## src/rtl/prefetch_arbiter_pkg.sv

```systemverilog
// Shared types and helpers for the three-way L2 port arbiter.
package arb_pkg;

    localparam int unsigned ADDR_W     = 32;
    localparam int unsigned LINE_W     = 256;
    localparam int unsigned LINE_BYTES = 32;

    typedef enum logic [1:0] {
        IDLE     = 2'd0,
        SERVE_D  = 2'd1,
        SERVE_I  = 2'd2,
        SERVE_PF = 2'd3
    } arb_state_t;

    // One request as presented on the L2 port.
    typedef struct packed {
        logic              read;
        logic              write;
        logic [ADDR_W-1:0] addr;
        logic [LINE_W-1:0] wdata;
    } l2_req_t;

    // Address of the line following the one containing addr.
    function automatic logic [ADDR_W-1:0] next_line(input logic [ADDR_W-1:0] addr);
        return (addr & ~ADDR_W'(LINE_BYTES - 1)) + ADDR_W'(LINE_BYTES);
    endfunction

endpackage

```

## src/rtl/prefetch_arbiter.sv

```systemverilog
// Shares the L2 port between icache, dcache and a next-line instruction prefetcher.
module prefetch_arbiter
    import arb_pkg::*;
#(
    parameter bit          PF_ENABLE   = 1'b1,
    parameter int unsigned OFFSET_BITS = 5
) (
    input  logic                clk,
    input  logic                reset,
    input  logic                i_pmem_read,
    input  logic [ADDR_W-1:0]   i_pmem_address,
    output logic                i_pmem_resp,
    output logic [LINE_W-1:0]   i_pmem_rdata,
    input  logic                d_pmem_read,
    input  logic                d_pmem_write,
    input  logic [ADDR_W-1:0]   d_pmem_address,
    input  logic [LINE_W-1:0]   d_pmem_wdata,
    output logic                d_pmem_resp,
    output logic [LINE_W-1:0]   d_pmem_rdata,
    output logic                ab_pmem_read,
    output logic                ab_pmem_write,
    output logic [ADDR_W-1:0]   ab_pmem_address,
    output logic [LINE_W-1:0]   ab_pmem_wdata,
    input  logic                ab_pmem_resp,
    input  logic [LINE_W-1:0]   ab_pmem_rdata,
    output logic [ADDR_W-1:0]   prefetch_addr,
    input  logic                prefetch_present
);

    localparam int unsigned TAG_W = ADDR_W - OFFSET_BITS;

    arb_state_t        state, state_n;
    logic              last_d, last_d_n;
    logic              pf_valid, pf_valid_n;
    logic [ADDR_W-1:0] pf_addr, pf_addr_n;
    l2_req_t           req;

    logic              d_req;
    logic              i_req;
    logic [TAG_W-1:0]  i_line;
    logic [TAG_W-1:0]  pf_line;

    assign d_req   = d_pmem_read | d_pmem_write;
    assign i_req   = i_pmem_read;
    assign i_line  = i_pmem_address[ADDR_W-1:OFFSET_BITS];
    assign pf_line = pf_addr[ADDR_W-1:OFFSET_BITS];

    // Control registers; reset abandons any in-flight L2 access.
    always_ff @(posedge clk) begin
        if (reset) begin
            state    <= IDLE;
            last_d   <= 1'b0;
            pf_valid <= 1'b0;
            pf_addr  <= '0;
        end else begin
            state    <= state_n;
            last_d   <= last_d_n;
            pf_valid <= pf_valid_n;
            pf_addr  <= pf_addr_n;
        end
    end

    // Grant decision, prefetch bookkeeping and owner-steered L2 port.
    always_comb begin
        state_n     = state;
        last_d_n    = last_d;
        pf_valid_n  = pf_valid;
        pf_addr_n   = pf_addr;
        req         = '0;
        i_pmem_resp = 1'b0;
        d_pmem_resp = 1'b0;

        case (state)
            IDLE: begin
                // D wins alone or when I was served last; I otherwise.
                if (d_req && (!i_req || !last_d)) begin
                    state_n  = SERVE_D;
                    last_d_n = 1'b1;
                end else if (i_req) begin
                    state_n  = SERVE_I;
                    last_d_n = 1'b0;
                    // The icache fetches the pending line itself.
                    if (i_line == pf_line) begin
                        pf_valid_n = 1'b0;
                    end
                end else if (pf_valid) begin
                    if (prefetch_present) begin
                        pf_valid_n = 1'b0;
                    end else begin
                        state_n = SERVE_PF;
                    end
                end
            end

            SERVE_D: begin
                req.read    = d_pmem_read;
                req.write   = d_pmem_write;
                req.addr    = d_pmem_address;
                req.wdata   = d_pmem_wdata;
                d_pmem_resp = ab_pmem_resp;
                if (ab_pmem_resp) begin
                    state_n = IDLE;
                end
            end

            SERVE_I: begin
                req.read    = i_pmem_read;
                req.addr    = i_pmem_address;
                i_pmem_resp = ab_pmem_resp;
                if (ab_pmem_resp) begin
                    state_n = IDLE;
                    // Queue the next line, except past the top of memory.
                    if (PF_ENABLE && i_pmem_read && !(&i_line)) begin
                        pf_addr_n  = next_line(i_pmem_address);
                        pf_valid_n = 1'b1;
                    end
                end
            end

            SERVE_PF: begin
                req.read = 1'b1;
                req.addr = pf_addr;
                if (ab_pmem_resp) begin
                    state_n    = IDLE;
                    pf_valid_n = 1'b0;
                end
            end

            default: state_n = IDLE;
        endcase
    end

    assign ab_pmem_read    = req.read;
    assign ab_pmem_write   = req.write;
    assign ab_pmem_address = req.addr;
    assign ab_pmem_wdata   = req.wdata;

    assign i_pmem_rdata  = ab_pmem_rdata;
    assign d_pmem_rdata  = ab_pmem_rdata;
    assign prefetch_addr = pf_addr;

endmodule

```

## config.mk

```make
export PLATFORM = asap7
export DESIGN_NAME = prefetch_arbiter
export DESIGN_NICKNAME = d
export VERILOG_FILES = /design/src/rtl/prefetch_arbiter_pkg.sv /design/src/rtl/prefetch_arbiter.sv
export SDC_FILE = /design/constraint.sdc
export NUM_CORES = 1
export LEC_CHECK = 0
export BUFFER_PORTS_ARGS = -buffer_cell BUFx3_ASAP7_75t_R
export CORE_AREA = 2 2 46 46.2
export CORNER = BC
export DETAILED_ROUTE_END_ITERATION = 16
export DIE_AREA = 0 0 48 48.2
export PLACE_DENSITY_LB_ADDON = 0.25
export SLEW_MARGIN = 0
export SYNTH_ARGS = -nofsm -noshare
export SYNTH_HDL_FRONTEND = slang
export SYNTH_SLANG_ARGS = --single-unit
export TNS_END_PERCENT = 100
```

## constraint.sdc

```tcl
# times in ps, capacitances in fF
create_clock -name clk -period 560 [get_ports clk]
set_clock_uncertainty 15 [all_clocks]
set_input_delay 28 -clock clk [delete_from_list [all_inputs] [get_ports clk]]
set_output_delay 28 -clock clk [all_outputs]
set_load 1 [all_outputs]
```

==> results of run 1 <==
[power by group through the flow]
| stage | clock network, µW | logic [µW] | registers (µW) |
|---|---|---|---|
| after floorplan | 0 | 307 | 96.0 |
| after global placement | 0 | 490 | 104 |
| after detailed placement | 0 | 489 | 104 |
| after CTS | 135 | 490 | 102 |
| after global routing | 138 | 506 | 102 |
| final | 133 | 476 | 101 |
[metal layers]
metal	routed length, µm	vias up	track usage, %
M7	25	-	0.07619
M6	597	64	2.753
M5	3281	331	9.183
M4	3449	1011	9.389
M3	4190	1312	9.034
M2	4419	5573	11.44
M1	-	3578	-
[cell families after synthesis]
group,count (synthesis),share of synthesized area (%)
AOI/OAI and AO/OA,103,10.65
xor gates and xnor gates,51,7.603
buffers and inverters,633,42.32
DFF,31,8.402
other,1,0.04066
and+or+nand+nor,375,30.98
[worst min-delay path: cells and delay by family]
| kind | cells | cell delay (ps) |
|---|---|---|
| xor+xnor | 1 | 17 |
| buf+inv | 1 | 12 |
| compound gates | 1 | 6 |
[placed cells by master, fill, tap and decap left out]
cell type	synthesis	routed
OA21x2	5	5
OR2x2	4	4
INVx1	33	32
XNOR2x2	17	17
OAI21x1	1	1
BUFx2	592	2
INVx3	0	1
OA211x2	27	27
BUFx6f	4	3
XOR2x2	34	34
AND5x1	5	5
BUFx4f	0	2
DFFHQNx3	0	1
AOI211x1	1	1
AND2x2	34	34
OR3x1	12	12
AND4x1	17	17
AND4x2	2	2
AO21x1	34	34
OR4x1	1	1
AO22x1	31	31
AND3x1	273	273
AOI21x1	4	4
NOR2x2	1	1
BUFx16f	0	5
NOR2x1	4	4
BUFx3	4	652
DFFHQNx1	31	30
NAND2x1	22	22
TIELOx1	1	5
[sequential cells by signal, summed over array words and instances (netlist names)]
name / count
prefetch_addr: 27
state: 2
last_d: 1
pf_valid: 1
[what timing repair did]
item                                    in CTS  in global routing
endpoints found under the hold margin        1                  0
endpoints found under the setup margin       0                  0
hold buffers                                 1                  0
[through the flow]
| step | worst slack (ps) | util, % | total power (µW) | hold WS [ps] |
|---|---|---|---|---|
| after global placement | 216.8 | 6.889 | 593.7 | 31.82 |
| after detailed placement | 215.8 | 6.889 | 592.5 | 31.65 |
| after global routing | 168.7 | 6.991 | 746.0 | 7.010 |
| after CTS | 213.5 | 6.991 | 726.8 | 6.282 |
| after floorplan | 323.0 | - | 403.3 | 9.320 |
| final | 191.4 | 6.991 | 710.9 | 8.056 |
[area by class of cell]
type	instances	share of cell area [%]
Multi-Input combinational cell	529	39.21
Timing Repair Buffer	656	42.60
Inverter	33	1.090
Sequential cell	31	6.713
Tap cell	408	8.807
Tie cell	5	0.1619
Clock buffer	8	1.414
[cells in the mapped netlist]
cell type and number:
BUFx2 592, AND3x1 273, AND2x2 34, AO21x1 34, XOR2x2 34, INVx1 33
AO22x1 31, DFFHQNx1 31, OA211x2 27, NAND2x1 22, AND4x1 17, XNOR2x2 17
OR3x1 12, AND5x1 5, OA21x2 5, AOI21x1 4, BUFx3 4, BUFx6f 4
NOR2x1 4, OR2x2 4, AND4x2 2, AOI211x1 1, NOR2x2 1, OAI21x1 1
OR4x1 1, TIELOx1 1
[worst max-delay path by stage]
stage,startpoint,endpoint,slack [ps],cells past startpoint
4_1_cts,state[1]$_SDFFE_PP0P_,ab_pmem_wdata[57],214,3
5_1_grt,state[1]$_SDFFE_PP0P_,ab_pmem_wdata[57],169,3
2_1_floorplan,i_pmem_address[5],prefetch_addr[21]$_SDFFE_PP0P_,323,9
3_3_place_gp,i_pmem_address[5],prefetch_addr[24]$_SDFFE_PP0P_,217,7
3_5_place_dp,i_pmem_address[5],prefetch_addr[25]$_SDFFE_PP0P_,216,7
6_report,state[1]$_SDFFE_PP0P_,ab_pmem_wdata[84],191,3
==> metrics, run 1 <==
maximum root-to-sink buffer count 2; Critical R2R Launch state[0]$_SDFFE_PP0P_; placed cell area 133.1 µm²; Max-cap violations 0; hold violation count in the final report 0; hold-critical path depth 3; CP max stage cell DFFHQNx3; Core Box Area 1932 µm²; Seq pwr share 14.2%; clock-pin slew on the worst setup and hold paths 9 ps; GP Congestion 0.6164; Hold Crit Start i_pmem_address[30]; largest net degree at the start of global routing 100; total CTS buffers 5; area of the multi-input gates 52.97 µm²; die extent in y 48.20 µm; leakage power total 0.09846 µW; critical path class reg2out; Syn Inst Count 1194; Bufs and invs on worst path 2; via count of the first global-routing pass 10550; CTS resizes 0; top-level I/O count 1419; main area contributors after synthesis BUFx2 (40%), AND3x1 (22%), DFFHQNx1 (8.4%), XOR2x2 (5.1%), AO22x1 (3.8%); Antenna diodes 0; CP startpoint kind register; die area 2314 µm²; cell count after placement 1661; area delta synth->final 25.56%; Yosys warning count 1; Fmax achieved 2.713 GHz; H-tree depth 2; clock share of power 18.7%; HPWL after DPL 15040 µm; crit path time final 368.6 ps; fin nets 1844; TNS Setup 0 ps; WL per Instance 9.559 µm; Final Instance Area 135.1 µm²; Cell Pwr Density 5262 nW/µm²; crit path cell chain BUFx6f > AND3x1 > BUFx3; crit-path max FO 99; Post-Syn Area per Cell 0.09011 µm²; vias per cell 7.107; Worst setup EP type primary output; Yosys top cell by area BUFx2; GRT Overall Usage 7.815%; share of layout cells above drive strength 1 62.60%; Int Pwr 443.5 µW; R2R Setup Slk 248 ps; R2R depth 5; number of distinct library cells after synthesis 26; root buf cell BUFx16f; synthesized area 107.6 µm²; Slew headroom 10.57%; R2R Path End prefetch_addr[22]$_SDFFE_PP0P_; maximum vdd drop 1269 µV; Residual DRC 0; Filler Cell Count 7260; Die Wd 48 µm; grt ovf 0; Routed WL 15960 µm; Setup Viol. Count Final 0; status finished, final reports clean; WP data arrival 326 ps; Sw Ratio 37.60%; worst-skew pair later-pin latency 32 ps; clk sink count 31; area share of the largest cell type after synthesis 40.11%; WHS Endpoint prefetch_addr[30]$_SDFFE_PP0P_; first-pass GRT wire length 18090 µm; Crit path max-delay family flip-flops; Tcrit/Tclk final 65.82%; post-route antenna net violation count 0; TritonCTS clock tree built; fin cells 1670; setup bufs post-CTS 0; combinational power share 67.0%; sequential cell area fraction in the yosys report 8.402%; Vias 11870; largest stage delay on the critical path 94 ps; RSZ-0062 raised after global routing no; Initial DRT Pass Iterations 5; Max Transition Viols Final 0; Iteration-0 DRC Markers 208; FP Rows 163; Initial Utilization 5.568%; #FFs+latches synth 31; Sequential Area 9.069 µm²; net switching power 267.3 µW; Critical Path RT 517 ps; Hold/Removal Path Class in2reg; Least-Margin Pin Slew 286.2 ps; Port Buffers 645
No activity file was read; power rests on OpenSTA's default activity.
==> run 2, diff against run 1 <==
--- a/config.mk
+++ b/config.mk
@@ -6,10 +6,10 @@
 export NUM_CORES = 1
 export LEC_CHECK = 0
 export BUFFER_PORTS_ARGS = -buffer_cell BUFx3_ASAP7_75t_R
-export CORE_AREA = 2 2 46 46.2
+export CORE_AREA = 2 2 46.1 46.3
 export CORNER = BC
 export DETAILED_ROUTE_END_ITERATION = 16
-export DIE_AREA = 0 0 48 48.2
+export DIE_AREA = 0 0 48.1 48.3
 export PLACE_DENSITY_LB_ADDON = 0.25
 export SLEW_MARGIN = 0
 export SYNTH_ARGS = -nofsm -noshare
==> constraint.sdc (replaced) <==
# times in ps, capacitances in fF
create_clock -name clk -period 375 [get_ports clk]
set_clock_uncertainty 15 [all_clocks]
set_input_delay 18.75 -clock clk [delete_from_list [all_inputs] [get_ports clk]]
set_output_delay 18.75 -clock clk [all_outputs]
set_load 1 [all_outputs]
==> metrics, run 2 (synthesis results as in run 1) <==
status finished, final reports clean; pre-CTS WS 81.43 ps (-134.4 ps); largest stage delay on the critical path 54 ps (-40 ps); Initial DRT Pass Iterations 4 (-1); post-cts hold buffer count 3 (+2); Sw Ratio 37.25% (-0.35 points); grt ovf 0 (unchanged); Int Pwr 680.3 µW (+53%); CP startpoint kind register; Cell Pwr Density 7969 nW/µm² (+51%); via count of the first global-routing pass 10530 (-0.19%); clock-pin slew on the worst setup and hold paths 8 ps (about the same); post-route antenna net violation count 0 (unchanged); CTS resizes 0 (unchanged); GRT Overall Usage 8.127% (+0.31 points); Worst setup EP type primary output; die extent in y 48.30 µm (+0.21%); Seq pwr share 13.5% (-0.7 points); combinational power share 67.1% (about the same); vias per cell 6.994 (-1.6%); commonest non-fill, non-tap cells in the layout BUFx3 (655), AND3x1 (273), AND2x2 (34), AO21x1 (34), XOR2x2 (34); Iteration-0 DRC Markers 239 (+15%); WHS Endpoint last_d$_SDFFE_PP0P_; maximum vdd drop 2203 µV (+74%); Critical Path RT 341 ps (-176 ps); Final Instance Area 136.1 µm² (+0.73%); fin nets 1851 (+0.38%); TritonCTS clock tree built; setup bufs post-CTS 0 (unchanged); M4 WL 4124 µm (+20%); Core Box Area 1937 µm² (+0.25%); critical path class reg2out; worst-skew pair later-pin latency 33 ps (about the same); Least-Margin Pin Slew 274.6 ps (-11.62 ps); Final WS setup 43.39 ps (-148.0 ps); WL per Instance 9.962 µm (+4.2%); R2R depth 6 (+1); CP max stage cell DFFHQNx1; R2R Path End pf_valid$_SDFFE_PP0P_; crit path cell chain INVx3 > BUFx6f > AND3x1 > BUFx3; hold-critical path depth 3 (unchanged); Fmax achieved 3.016 GHz; net switching power 404.0 µW (+51%); HPWL after DPL 15780 µm (+4.9%); GR Util M3 8.950% (-0.084 points); Bufs and invs on worst path 3 (+1); clk sink count 31 (unchanged); area delta synth->final 26.48%; Critical R2R Launch state[1]$_SDFFE_PP0P_; largest net degree at the start of global routing 125 (+25%); Sequential Area 9.069 µm² (unchanged); GP Congestion 0.6058 (-1.7%); TNS Setup 0 ps (unchanged); H-tree depth 2 (unchanged); WHS 1.615 ps (-6.441 ps); Initial Utilization 5.555% (-0.014 points); first-pass GRT wire length 18690 µm (+3.3%); maximum root-to-sink buffer count 2 (unchanged); Crit path max-delay family buffers and inverters; area of the multi-input gates 52.97 µm² (unchanged); Hold Crit Start i_pmem_read; Most Used Layer, Global Route M4; Max-cap violations 0 (unchanged); Hold/Removal Path Class in2reg; FP Rows 163 (unchanged); crit path time final 331.6 ps; GR Layer Usage M4 11.16% (+1.8 points); WP data arrival 298 ps (-28 ps); clock share of power 19.4% (+0.7 points); Max Transition Viols Final 0 (unchanged); Global Route M2 Usage 10.98% (-0.46 points); hold violation count in the final report 0 (unchanged); Vias 11730 (-1.2%); Util after Layout 7.025% (+0.034 points); Filler Cell Count 7315 (+0.76%); Tcrit/Tclk final 88.43%; placed cell area 133.5 µm² (+0.31%); root buf cell BUFx16f; total CTS buffers 5 (unchanged); Die Wd 48.10 µm (+0.21%); Antenna diodes 0 (unchanged); Routed WL 16710 µm (+4.7%); share of layout cells above drive strength 1 62.81% (+0.21 points); top-level I/O count 1419 (unchanged); crit-path max FO 122 (+23%); die area 2323 µm² (+0.42%); commonest non-fill, non-tap cell in the layout BUFx3; RSZ-0062 raised after global routing no; leakage power total 0.09992 µW (+1.5%); Port Buffers 645 (unchanged); R2R Setup Slk 116 ps (-132 ps); Setup Viol. Count Final 0 (unchanged); routed wl M3 4162 µm (-0.67%); Residual DRC 0 (unchanged); M2 wire length 4234 µm (-4.2%); Slew headroom 14.20% (+3.6 points); max reg flops 27 (unchanged)
run 2: cell types whose count changed in the layout (fill, tap and decap cells not counted):
| cell | before | now |
|---|---|---|
| BUFx6f | 3 | 4 |
| BUFx2 | 2 | 4 |
| BUFx12 | 0 | 1 |
| BUFx3 | 652 | 655 |
| BUFx4f | 2 | 1 |
| BUFx16f | 5 | 6 |
run 2: power by group through the flow:
stage               clock (µW)  sequential [µW]  combinational, µW
detailed placement           0              149                747
floorplan                    0              143                459
global placement             0              149                747
global route               217              146                777
CTS                        212              146                750
finish                     211              146                728
run 2: worst min-delay path, cell delays in order:
cell	delay [ps]
BUFx3	14
AOI21x1	8
OA21x2	16
run 2: cell type report:
type / count / area share (%)
clock buffers: 8 / 1.489
multi-input cells: 529 / 38.93
well taps: 408 / 8.743
tie cells: 5 / 0.1607
repair buffers: 663 / 42.93
flip-flops and latches: 31 / 6.665
inverters: 33 / 1.082
run 2: how the worst max path moves through the flow:
stage                          startpoint                        endpoint  depth (start not counted)
floorplan               i_pmem_address[5]  prefetch_addr[21]$_SDFFE_PP0P_                          9
global placement       i_pmem_address[12]  prefetch_addr[28]$_SDFFE_PP0P_                          8
detailed placement     i_pmem_address[12]  prefetch_addr[28]$_SDFFE_PP0P_                          8
CTS                 state[1]$_SDFFE_PP0P_             ab_pmem_address[20]                          7
global route        state[0]$_SDFFE_PP0P_              ab_pmem_wdata[129]                          4
finish              state[0]$_SDFFE_PP0P_              ab_pmem_wdata[133]                          4
run 2: per-layer routing:
metal  up-vias  part of all wire (%)
M1        3592                     -
M2        5480                    25
M3        1288                    25
M4        1031                    25
M5         294                    22
M6          44                   2.8
M7           -                 0.030
run 2: through the flow:
stage | std cells | total power (µW)
after floorplan | 1198 | 602.2
after global placement | 1665 | 896.4
after detailed placement | 1665 | 896.4
after CTS | 1676 | 1108
after global routing | 1677 | 1140
final | 1677 | 1084
==> run 3, diff against run 2 <==
--- a/config.mk
+++ b/config.mk
@@ -5,6 +5,7 @@
 export SDC_FILE = /design/constraint.sdc
 export NUM_CORES = 1
 export LEC_CHECK = 0
+export ABC_CLOCK_PERIOD_IN_PS = 350
 export BUFFER_PORTS_ARGS = -buffer_cell BUFx3_ASAP7_75t_R
 export CORE_AREA = 2 2 46.1 46.3
 export CORNER = BC
==> constraint.sdc (replaced) <==
# times in ps, capacitances in fF
create_clock -name clk -period 350 [get_ports clk]
set_clock_uncertainty 15 [all_clocks]
set_input_delay 17.5 -clock clk [delete_from_list [all_inputs] [get_ports clk]]
set_output_delay 17.5 -clock clk [all_outputs]
set_load 1 [all_outputs]
==> metrics, run 3 (synthesis results as in run 1) <==
hold-critical path depth 4 (+1); root buf cell BUFx16f; Seq pwr share 13.4% (about the same); commonest non-fill, non-tap cell in the layout BUFx3; Initial DRT Pass Iterations 4 (unchanged); share of layout cells above drive strength 1 62.86% (about the same); grt ovf 0 (unchanged); Int Pwr 726.0 µW (+6.7%); Filler Cell Count 7317 (+0.027%); crit-path max FO 103 (-16%); Least-Margin Pin Slew 267.5 ps (-7.090 ps); Residual DRC 0 (unchanged); GRT Overall Usage 8.116% (-0.011 points); clock share of power 19.2% (-0.2 points); Fmax achieved 3.263 GHz; Cell Pwr Density 8508 nW/µm² (+6.8%); GP Congestion 0.6042 (-0.26%); commonest non-fill, non-tap cells in the layout BUFx3 (656), AND3x1 (273), AND2x2 (34), AO21x1 (34), XOR2x2 (34); fin nets 1853 (+0.11%); crit path time final 306.4 ps; net switching power 431.2 µW (+6.7%); critical path class reg2out; Setup Viol. Count Final 0 (unchanged); TritonCTS clock tree built; Initial Utilization 5.555% (unchanged); status finished, final reports clean; RSZ-0062 raised after global routing no; top-level I/O count 1419 (unchanged); M2 wire length 4297 µm (+1.5%); CP startpoint kind register; clk sink count 31 (unchanged); Max-cap violations 0 (unchanged); Sw Ratio 37.26% (about the same); leakage power total 0.09959 µW (-0.33%); WP data arrival 274 ps (-24 ps); die area 2323 µm² (unchanged); Core Box Area 1937 µm² (unchanged); Tcrit/Tclk final 87.55%; Iteration-0 DRC Markers 202 (-15%); setup bufs post-CTS 0 (unchanged); Worst setup EP type primary output; Antenna diodes 0 (unchanged); clock-pin slew on the worst setup and hold paths 8 ps (about the same); Util after Layout 7.022% (about the same); max reg flops 27 (unchanged); maximum vdd drop 2567 µV (+17%); via count of the first global-routing pass 10400 (-1.3%); M4 WL 4042 µm (-2.0%); WL per Instance 9.934 µm (-0.28%); FP Rows 163 (unchanged); worst-skew pair later-pin latency 33 ps (about the same); routed wl M3 3974 µm (-4.5%); largest net degree at the start of global routing 104 (-17%); TNS Setup 0 ps (unchanged); vias per cell 7.023 (+0.42%); hold violation count in the final report 0 (unchanged); HPWL after DPL 15790 µm (about the same); maximum root-to-sink buffer count 2 (unchanged); combinational power share 67.4% (+0.3 points); Die Wd 48.10 µm (unchanged); Routed WL 16680 µm (-0.16%); Vias 11790 (+0.54%); Critical Path RT 318 ps (-24 ps); total CTS buffers 5 (unchanged); Slew headroom 16.42% (+2.2 points); Hold/Removal Path Class in2reg; H-tree depth 2 (unchanged); die extent in y 48.30 µm (unchanged); Max Transition Viols Final 0 (unchanged); Port Buffers 645 (unchanged); R2R depth 6 (unchanged); post-route antenna net violation count 0 (unchanged); first-pass GRT wire length 18680 µm (about the same); area delta synth->final 26.43% (about the same)
## run 3: cell count changes in the layout (fill, tap and decap cells not counted), sizes merged
cell and change:
BUF +2
## run 3: routing by layer
metal / up-vias / GRT usage [%] / share of wire, %
M6: 38 / 2.154 / 2.9
M4: 1059 / 10.99 / 24
M7: - / 0 / 0.030
M2: 5479 / 11.14 / 26
M5: 293 / 10.75 / 23
M3: 1327 / 8.546 / 24
M1: 3596 / - / -
## run 3: per-stage QoR
step	worst slack, ps	hold WS (ps)	std cells	cell area (µm²)	total power (µW)
2_1_floorplan	123.5	-1.180	1198	107.8	645.2
3_3_place_gp	83.17	20.03	1667	133.7	962.3
3_5_place_dp	83.19	20.03	1667	133.7	961.1
4_1_cts	63.21	0.7646	1679	136.0	1186
5_1_grt	32.02	1.662	1679	136.0	1220
6_report	43.56	2.415	1679	136.0	1157
## run 3: worst max-delay path: stages (launching register included)
cell and delay, ps:
DFFHQNx1 53, INVx3 19, BUFx6f 27, AND3x1 42, BUFx3 15
## run 3: path summary, 6_finish.rpt
path	startpoint	endpoint	slack, ps
worst min register to register	prefetch_addr[30]$_SDFFE_PP0P_	prefetch_addr[30]$_SDFFE_PP0P_	35
worst max register to register	state[0]$_SDFFE_PP0P_	prefetch_addr[26]$_SDFFE_PP0P_	101
worst max-delay path	state[0]$_SDFFE_PP0P_	ab_pmem_wdata[109]	44
worst min-delay path	i_pmem_address[26]	prefetch_addr[26]$_SDFFE_PP0P_	2
## run 3: repair_timing
action | in CTS | in global routing
hold endpoints to repair | 4 | 0
resized for setup | 0 | 0
hold buffers | 4 | 0
## run 3: power groups by stage
| stage | logic [µW] | clock network (µW) | registers [µW] |
|---|---|---|---|
| 3_5_place_dp | 803 | 0 | 159 |
| 3_3_place_gp | 804 | 0 | 158 |
| 6_report | 780 | 222 | 155 |
| 4_1_cts | 806 | 225 | 156 |
| 5_1_grt | 835 | 229 | 156 |
| 2_1_floorplan | 492 | 0 | 154 |
## run 3: area by class of cell
class | instances | area, µm² | share of cell area (%)
repair buffers | 665 | 58.41 | 42.94
flip-flops and latches | 31 | 9.069 | 6.667
well taps | 408 | 11.90 | 8.747
tie cells | 5 | 0.2187 | 0.1608
multi-input cells | 529 | 52.97 | 38.94
clock buffers | 8 | 1.983 | 1.458
inverters | 33 | 1.473 | 1.083
